==> src/rtl/spike_synapse_integrator.sv <==
// Synaptic current integrator: per timestep, decays the held Q8.8 current and adds the weights
// of spiking presynaptic channels one channel per cycle, saturating at every add.
module spike_synapse_integrator #(
  parameter int unsigned N_IN        = 4,
  parameter int unsigned DECAY_SHIFT = 3,
  parameter int unsigned AW          = 2
) (
  input  logic                clk,
  input  logic                rst,
  input  logic [N_IN-1:0]     spike_in_i,
  input  logic                step_i,
  input  logic                wr_en_i,
  input  logic [AW-1:0]       wr_addr_i,
  input  logic [15:0]         wr_data_i,
  output logic                wr_ready_o,
  output logic signed [15:0]  i_syn_o,
  output logic                i_valid_o,
  output logic                busy_o,
  output logic                overrun_o
);

  localparam int unsigned IW = (N_IN > 1) ? $clog2(N_IN) : 1;

  typedef enum logic [1:0] {StIdle, StDecay, StAccum, StDone} state_e;

  state_e             state_q;
  logic [N_IN-1:0]    spike_lat_q;
  logic [IW-1:0]      idx_q;
  logic signed [15:0] acc_q;
  logic signed [15:0] i_syn_q;
  logic               i_valid_q;
  logic               overrun_q;
  logic signed [15:0] weight_q [N_IN];

  logic signed [15:0] w_sel;
  logic               spk_sel;
  logic [16:0]        sum17;
  logic signed [15:0] sat_sum;
  logic signed [15:0] decayed;

  always_comb begin
    w_sel   = '0;
    spk_sel = 1'b0;
    for (int i = 0; i < N_IN; i++) begin
      if (idx_q == IW'(i)) begin
        w_sel   = weight_q[i];
        spk_sel = spike_lat_q[i];
      end
    end
  end

  // 17-bit sum overflows exactly when its top two bits disagree.
  always_comb begin
    sum17 = {acc_q[15], acc_q} + {w_sel[15], w_sel};
    if (sum17[16] != sum17[15]) begin
      sat_sum = sum17[16] ? 16'sh8000 : 16'sh7fff;
    end else begin
      sat_sum = sum17[15:0];
    end
    decayed = i_syn_q - (i_syn_q >>> DECAY_SHIFT);
  end

  assign busy_o     = (state_q != StIdle);
  assign wr_ready_o = !busy_o;
  assign i_syn_o    = i_syn_q;
  assign i_valid_o  = i_valid_q;
  assign overrun_o  = overrun_q;

  always_ff @(posedge clk or posedge rst) begin
    if (rst) begin
      state_q     <= StIdle;
      spike_lat_q <= '0;
      idx_q       <= '0;
      acc_q       <= '0;
      i_syn_q     <= '0;
      i_valid_q   <= 1'b0;
      overrun_q   <= 1'b0;
    end else begin
      i_valid_q <= 1'b0;
      if (step_i && (state_q != StIdle)) begin
        overrun_q <= 1'b1;
      end
      case (state_q)
        StIdle: begin
          if (step_i) begin
            spike_lat_q <= spike_in_i;
            state_q     <= StDecay;
          end
        end
        StDecay: begin
          acc_q   <= decayed;
          idx_q   <= '0;
          state_q <= StAccum;
        end
        StAccum: begin
          if (spk_sel) begin
            acc_q <= sat_sum;
          end
          if (idx_q == IW'(N_IN - 1)) begin
            state_q <= StDone;
          end else begin
            idx_q <= idx_q + 1'b1;
          end
        end
        StDone: begin
          i_syn_q   <= acc_q;
          i_valid_q <= 1'b1;
          state_q   <= StIdle;
        end
        default: state_q <= StIdle;
      endcase
    end
  end

  // Writes are only accepted in idle, so weights stay frozen across a timestep.
  always_ff @(posedge clk or posedge rst) begin
    if (rst) begin
      for (int i = 0; i < N_IN; i++) begin
        weight_q[i] <= '0;
      end
    end else if (wr_en_i && wr_ready_o) begin
      for (int i = 0; i < N_IN; i++) begin
        if (wr_addr_i == AW'(i)) begin
          weight_q[i] <= wr_data_i;
        end
      end
    end
  end

endmodule

==> config.mk <==
export PLATFORM = ihp-sg13g2
export DESIGN_NAME = spike_synapse_integrator
export DESIGN_NICKNAME = d
export VERILOG_FILES = /design/src/rtl/spike_synapse_integrator.sv
export SDC_FILE = /design/constraint.sdc
export NUM_CORES = 1
export LEC_CHECK = 0
export ABC_AREA = 1
export BUFFER_PORTS_ARGS = -buffer_cell sg13g2_buf_2
export CAP_MARGIN = 10
export CELL_PAD_IN_SITES_DETAIL_PLACEMENT = 2
export CELL_PAD_IN_SITES_GLOBAL_PLACEMENT = 2
export CORE_AREA = 18 18 185 188
export CTS_BUF_LIST = sg13g2_buf_16
export CTS_CLUSTER_SIZE = 7
export DETAILED_ROUTE_END_ITERATION = 10
export DIE_AREA = 0 0 203 206
export GPL_ROUTABILITY_DRIVEN = 0
export PLACE_DENSITY = 0.9
export SLEW_MARGIN = 10
export SYNTH_ARGS = -nofsm -noshare
export SYNTH_HDL_FRONTEND = slang
export SYNTH_SLANG_ARGS = --single-unit
export TNS_END_PERCENT = 1
==> constraint.sdc <==
create_clock -name clk -period 4.1 [get_ports clk]
set_clock_uncertainty 0.15 [all_clocks]
set_input_delay 1.23 -clock clk [delete_from_list [all_inputs] [get_ports clk]]
set_output_delay 1.23 -clock clk [all_outputs]
set_load 0.02 [all_outputs]
### Word-level counts from Yosys, hierarchy flattened

Index checks and enable logic that the tools add are counted.

| storage, ports and cells | value |
|---|---|
| output and inout port bits | 20 |
| register bits | 106 |

| operators by class | value |
|---|---|
| muxes and demuxes | 18 |
| eq/ne operators | 14 |
| add/sub/neg operators | 3 |
| reduce and logical (&&, ||, !) cells | 16 |

Operators with widths:

| operator | number |
|---|---|
| 2-to-1 mux 16 bit | 7 |
| case mux 16 bit (2 select lines) | 1 |
| adder 16 x 16 -> 17 bit | 1 |
| AND reduction 2 bit | 8 |
| subtractor 16 x 13 -> 16 bit | 1 |
| equality test 2 bit, second input constant | 6 |
| inequality test 2 bit, second input constant | 4 |
| case mux 2 bit (4 select lines) | 1 |
| equality test 2 x 1 -> 1 bit, second input constant | 3 |
| logical NOT 2 bit | 3 |
| 2-to-1 mux 2 bit | 3 |
| 2-to-1 mux 1 bit | 5 |
| case mux 2 bit (2 select lines) | 1 |
| nonzero test 2 bit | 2 |
| adder 2 x 1 -> 2 bit, second input constant | 1 |
| logical AND 1 bit | 2 |
| logical NOT 1 bit | 1 |
| inequality test 1 bit | 1 |

### Depth between registers and ports, before layout

| depth | value |
|---|---|
| word-level depth | 10 |
| gate-level depth with buffers | 29 |
| depth with buffers taken out | 27 |

### Worst setup path after synthesis

Ideal clock, no wire load.

| path | value |
|---|---|
| kind | register to register |
| start | register i_syn_q[4] (netlist: i_syn_o[4]) |
| end | register acc_q[14] |
| path buffers | 0 |
| arrival | 1.891 ns |
| data required time | 3.831 ns |
| period minus slack after synthesis | 2.160 ns |
| slack | 1.940 ns |
| stages on the path, launching flop included | 23 |
| library setup time | 0.119 ns |
| path through | dfrbpq_1 -> xnor2_1 -> nand2_1 -> o21ai_1 -> nand2_1 -> o21ai_1 -> a21oi_1 -> a21oi_2 -> o21ai_1 -> o21ai_1 -> nand2_1 -> o21ai_1 -> nand2_1 -> nand2_1 -> nand2_1 -> nand2_1 -> nand3b_1 -> nand3_1 -> nand2_1 -> nor2_1 -> nor2_1 -> nand2_1 -> nand2_1 |

| on the way | value |
|---|---|
| cells in the longest elaborated chain, start to end | 2 |

RTL lines:

| item | RTL line | RTL |
|---|---|---|
| from (decl) | 30 | `logic signed [15:0] i_syn_q;` |
| from (signal assigned) | 106 | `i_syn_q <= acc_q;` |
| subtractor 16 x 13 -> 16 bit | 60 | `decayed = i_syn_q - (i_syn_q >>> DECAY_SHIFT);` |
| case mux 16 bit (2 select lines) | 83 | `case (state_q)` |
| to (signal assigned) | 91 | `acc_q <= decayed;` |
| to (signal assigned) | 97 | `acc_q <= sat_sum;` |
| to (decl) | 29 | `logic signed [15:0] acc_q;` |

Every way passes these cells.
A chain may end at the register's enable or synchronous reset.

### Final worst setup path

| path | value |
|---|---|
| start | register idx_q[1] |
| end | register acc_q[2] |

| on the way | value |
|---|---|
| cells in the longest elaborated chain, start to end | 10 |
| elaborated cells on any way between the ends | 20 |
| classes of those cells | add/sub (1); eq/ne (5); mux (12); reduce/logical (2) |

RTL lines:

| item | RTL line | RTL |
|---|---|---|
| from (decl) | 28 | `logic [IW-1:0] idx_q;` |
| from (signal assigned) | 102 | `idx_q <= idx_q + 1'b1;` |
| logical NOT 2 bit | 45 | `if (idx_q == IW'(i)) begin` |
| 2-to-1 mux 16 bit (4 in a row) | 45 |  |
| adder 16 x 16 -> 17 bit | 54 | `sum17 = {acc_q[15], acc_q} + {w_sel[15], w_sel};` |
| 2-to-1 mux 16 bit / inequality test 1 bit (equally long branches) | 56, 55 |  |
| 2-to-1 mux 16 bit | 55 | `if (sum17[16] != sum17[15]) begin` |
| 2-to-1 mux 16 bit | 96 | `if (spk_sel) begin` |
| case mux 16 bit (2 select lines) | 83 |  |

Several ways; a longest one is shown, not always the timed one. The select of a mux whose other input is x is not followed.

==> results by group <==
Timing
  – Total negative slack: 0 ns
  – Setup violators final: 0
  – Worst-margin pin slew: 0.341 ns
  – Fmax achieved: 0.334 GHz
  – Final hold violations: 0
  – Max Transition Viols Final: 0
  – Fin crit share: 72.9%
  – Slew margin rel.: 86.4%
  – Pins over their fanout limit: 1
  – RSZ-0062 raised after global routing: false
  – Fin crit period: 2.99 ns
  – Minimum hold slack: 0.141 ns

Setup path
  – CP Class: reg -> reg
  – Crit path max-delay family: simple AND/OR/NAND/NOR gates
  – Critical Path AT: 2.95 ns
  – Worst r2r path cells: 26
  – Worst R2R Setup Slack: 1.11 ns
  – Max incr delay on CP: 0.25 ns
  – Crit path to: acc_q[2]
  – Worst EP required: 4.05 ns
  – Worst setup EP type: flip-flop
  – Crit path buf inv count: 2
  – Most used cell, CP: nand2_2
  – Peak fanout along the critical path: 8
  – R2r startpoint: idx_q[1]
  – Slowest cell on crit path: dfrbpq_1
  – CP Launch Type: flip-flop
  – WP depth: 26
  – Worst Setup SP: idx_q[1]
  – R2r endpoint: acc_q[2]

Floorplan
  – Initial Utilization: 38.5%
  – Core Rows: 44
  – IO Count: 46
  – Std-Cell Core Area: 0.0277 mm^2
  – Die H: 206 um
  – Die Wd: 203 um
  – Tap cells: 0
  – Area of the die: 0.0418 mm^2

Run
  – Max cap viols: 0

Global routing
  – Grt ovf: 0
  – Largest net degree at the start of global routing: 17
  – First-pass GRT wire length: 38300 um
  – Initial antenna violation count: 0
  – Total GRT Usage: 7.95%
  – Vias in the first global route: 5566

Synth
  – Syn_nets: 763
  – Synth top area share: 48.8%
  – Cells after Synth: 737
  – Synth Area per Inst: 14.5 um^2
  – Post-synth cell types: 26
  – YS warnings: 1
  – Post-Syn Area: 0.0107 mm^2
  – Sequential cell area fraction in the yosys report: 48.8%
  – Dominant cell type by area after synthesis: dfrbpq_1
  – Yosys reg bits: 106
  – Top post-synthesis cells by area: dfrbpq_1 49%, nand2_1 13%, o21ai_1 7.8%, nand2_2 5.3%, inv_1 3.4%

CTS
  – CTS tree: built
  – Reg clk slew, reported paths: 0.03 ns
  – H-Tree Depth: 4
  – Count of hold-fix buffers inserted at cts: 0
  – Later-pin clock latency in the skew report: 0.22 ns
  – Sink Count: 106
  – Num CTS Buffers: 17
  – Setup bufs post-CTS: 0
  – CTS Buffer Depth: 2
  – Root buffer cell: buf_16
  – CTS resizes: 0

Route
  – Final wirelength: 23800 um
  – Drt drc: 0
  – Post-route ant nets: 0
  – Avg WL per Cell: 28.8 um
  – Initial DRC count: 198
  – Routed via count: 5025
  – TritonRoute pass-1 iters: 4
  – Vias per inst: 6.07

Layout
  – Fill count: 1877
  – Synthesis-to-finish area growth: 12.3%
  – Antenna diodes: 0
  – Register Area: 0.00519 mm^2
  – Layout cell share with drive strength beyond 1: 14.7%
  – Fin nets: 850
  – Multi-input logic area: 0.00477 mm^2

Power and ir drop
  – Pwr dens: 454 mW/mm^2
  – Leakage: 1.03 uW
  – Worst IR Drop VDD: 6960 uV

Placed design
  – DP Wirelength: 18700 um
  – Count of buffers from port buffering: 45

Run status
  – Failing checks: max-fanout violations
  – Status: complete, but fails checks

Min path
  – Min-delay worst type: reg -> reg
sequential cells by signal, indices dropped and copies added, names as in the netlist:
register     count
i_syn_o         16
spike_lat_q      4
state_q          2
idx_q            2
acc_q           16
i_valid_o        1
overrun_o        1
weight_q        64
cell usage after synthesis, drive strengths merged:
cell type  instances
dfrbpq           106
mux2               2
nand2            237
nor3               3
xor2              13
a21oi             28
a21o               1
or2                1
nor2b             13
and2              11
xnor2             23
nand2b            11
nand3             21
inv               69
o21ai             92
a221oi             2
buf               33
nor2              45
a22oi             25
nand3b             1
routing by layer:
layer	part of all wire, %	wire [um]	GRT usage [%]
Metal5	0	0	0
Metal4	1.7	396	0
Metal2	57	13600	21.5
Metal3	41	9830	11.5
layout make-up:
type | count | share of cell area [%]
flip-flops and latches | 106 | 43.4
multi-input cells | 529 | 39.9
repair buffers | 101 | 6.81
clock buffers | 17 | 6.44
inverters | 69 | 3.18
clock inverters | 6 | 0.273
power breakdown:
part / switching, uW / total, uW / internal [uW]
registers: 231 / 2310 / 2080
logic: 1370 / 2210 / 839
clock network: 303 / 907 / 602
cell usage in the layout, fill, tap and decap left out, drive strengths merged, types with 21 or more instances in the layout:
| cell type | count |
|---|---|
| nand2 | 237 |
| buf | 118 |
| dfrbpq | 106 |
| o21ai | 92 |
| inv | 75 |
| nor2 | 45 |
| a21oi | 28 |
| a22oi | 25 |
| xnor2 | 23 |
| nand3 | 21 |
through the flow:
step           instance area, um^2  power, uW  instances  util [%]  worst slack, ns
6_report                     12000       5430        828      43.2             1.11
5_1_grt                      12000       5810        828      43.2            0.877
4_1_cts                      12000       5470        828      43.2             1.08
3_5_place_dp                 11200       4530        805      40.3             1.13
3_3_place_gp                 11200       4340        805      40.3             1.40
2_1_floorplan                10700       3920        737         -            0.690
worst min-delay path, delay by kind of cell, from the launching register on:
family,cells,cell delay (ns)
AND/OR/NAND/NOR,1,0.04
flip-flops,1,0.17
AO/OA/AOI/OAI,1,0.04
how the worst min path moves through the flow:
stage | from | endpoint | depth (start not counted)
after floorplan | weight_q[16] | weight_q[16] | 2
after CTS | weight_q[41] | weight_q[41] | 2
after global placement | overrun_o | overrun_o | 1
after global routing | spike_lat_q[1] | spike_lat_q[1] | 2
final | weight_q[48] | weight_q[48] | 2
after detailed placement | weight_q[39] | weight_q[39] | 2
logic make-up after synthesis:
kind of cell              count (synthesis)  share of synthesized area (%)
AOI/OAI and AO/OA                       148                           13.2
xor gates and xnor gates                 36                           4.91
buffers and inverters                   102                           6.44
DFF                                     106                           48.8
muxes                                     2                          0.341
and+or+nand+nor                         343                           26.4
Power figures use the tool's default switching activity.
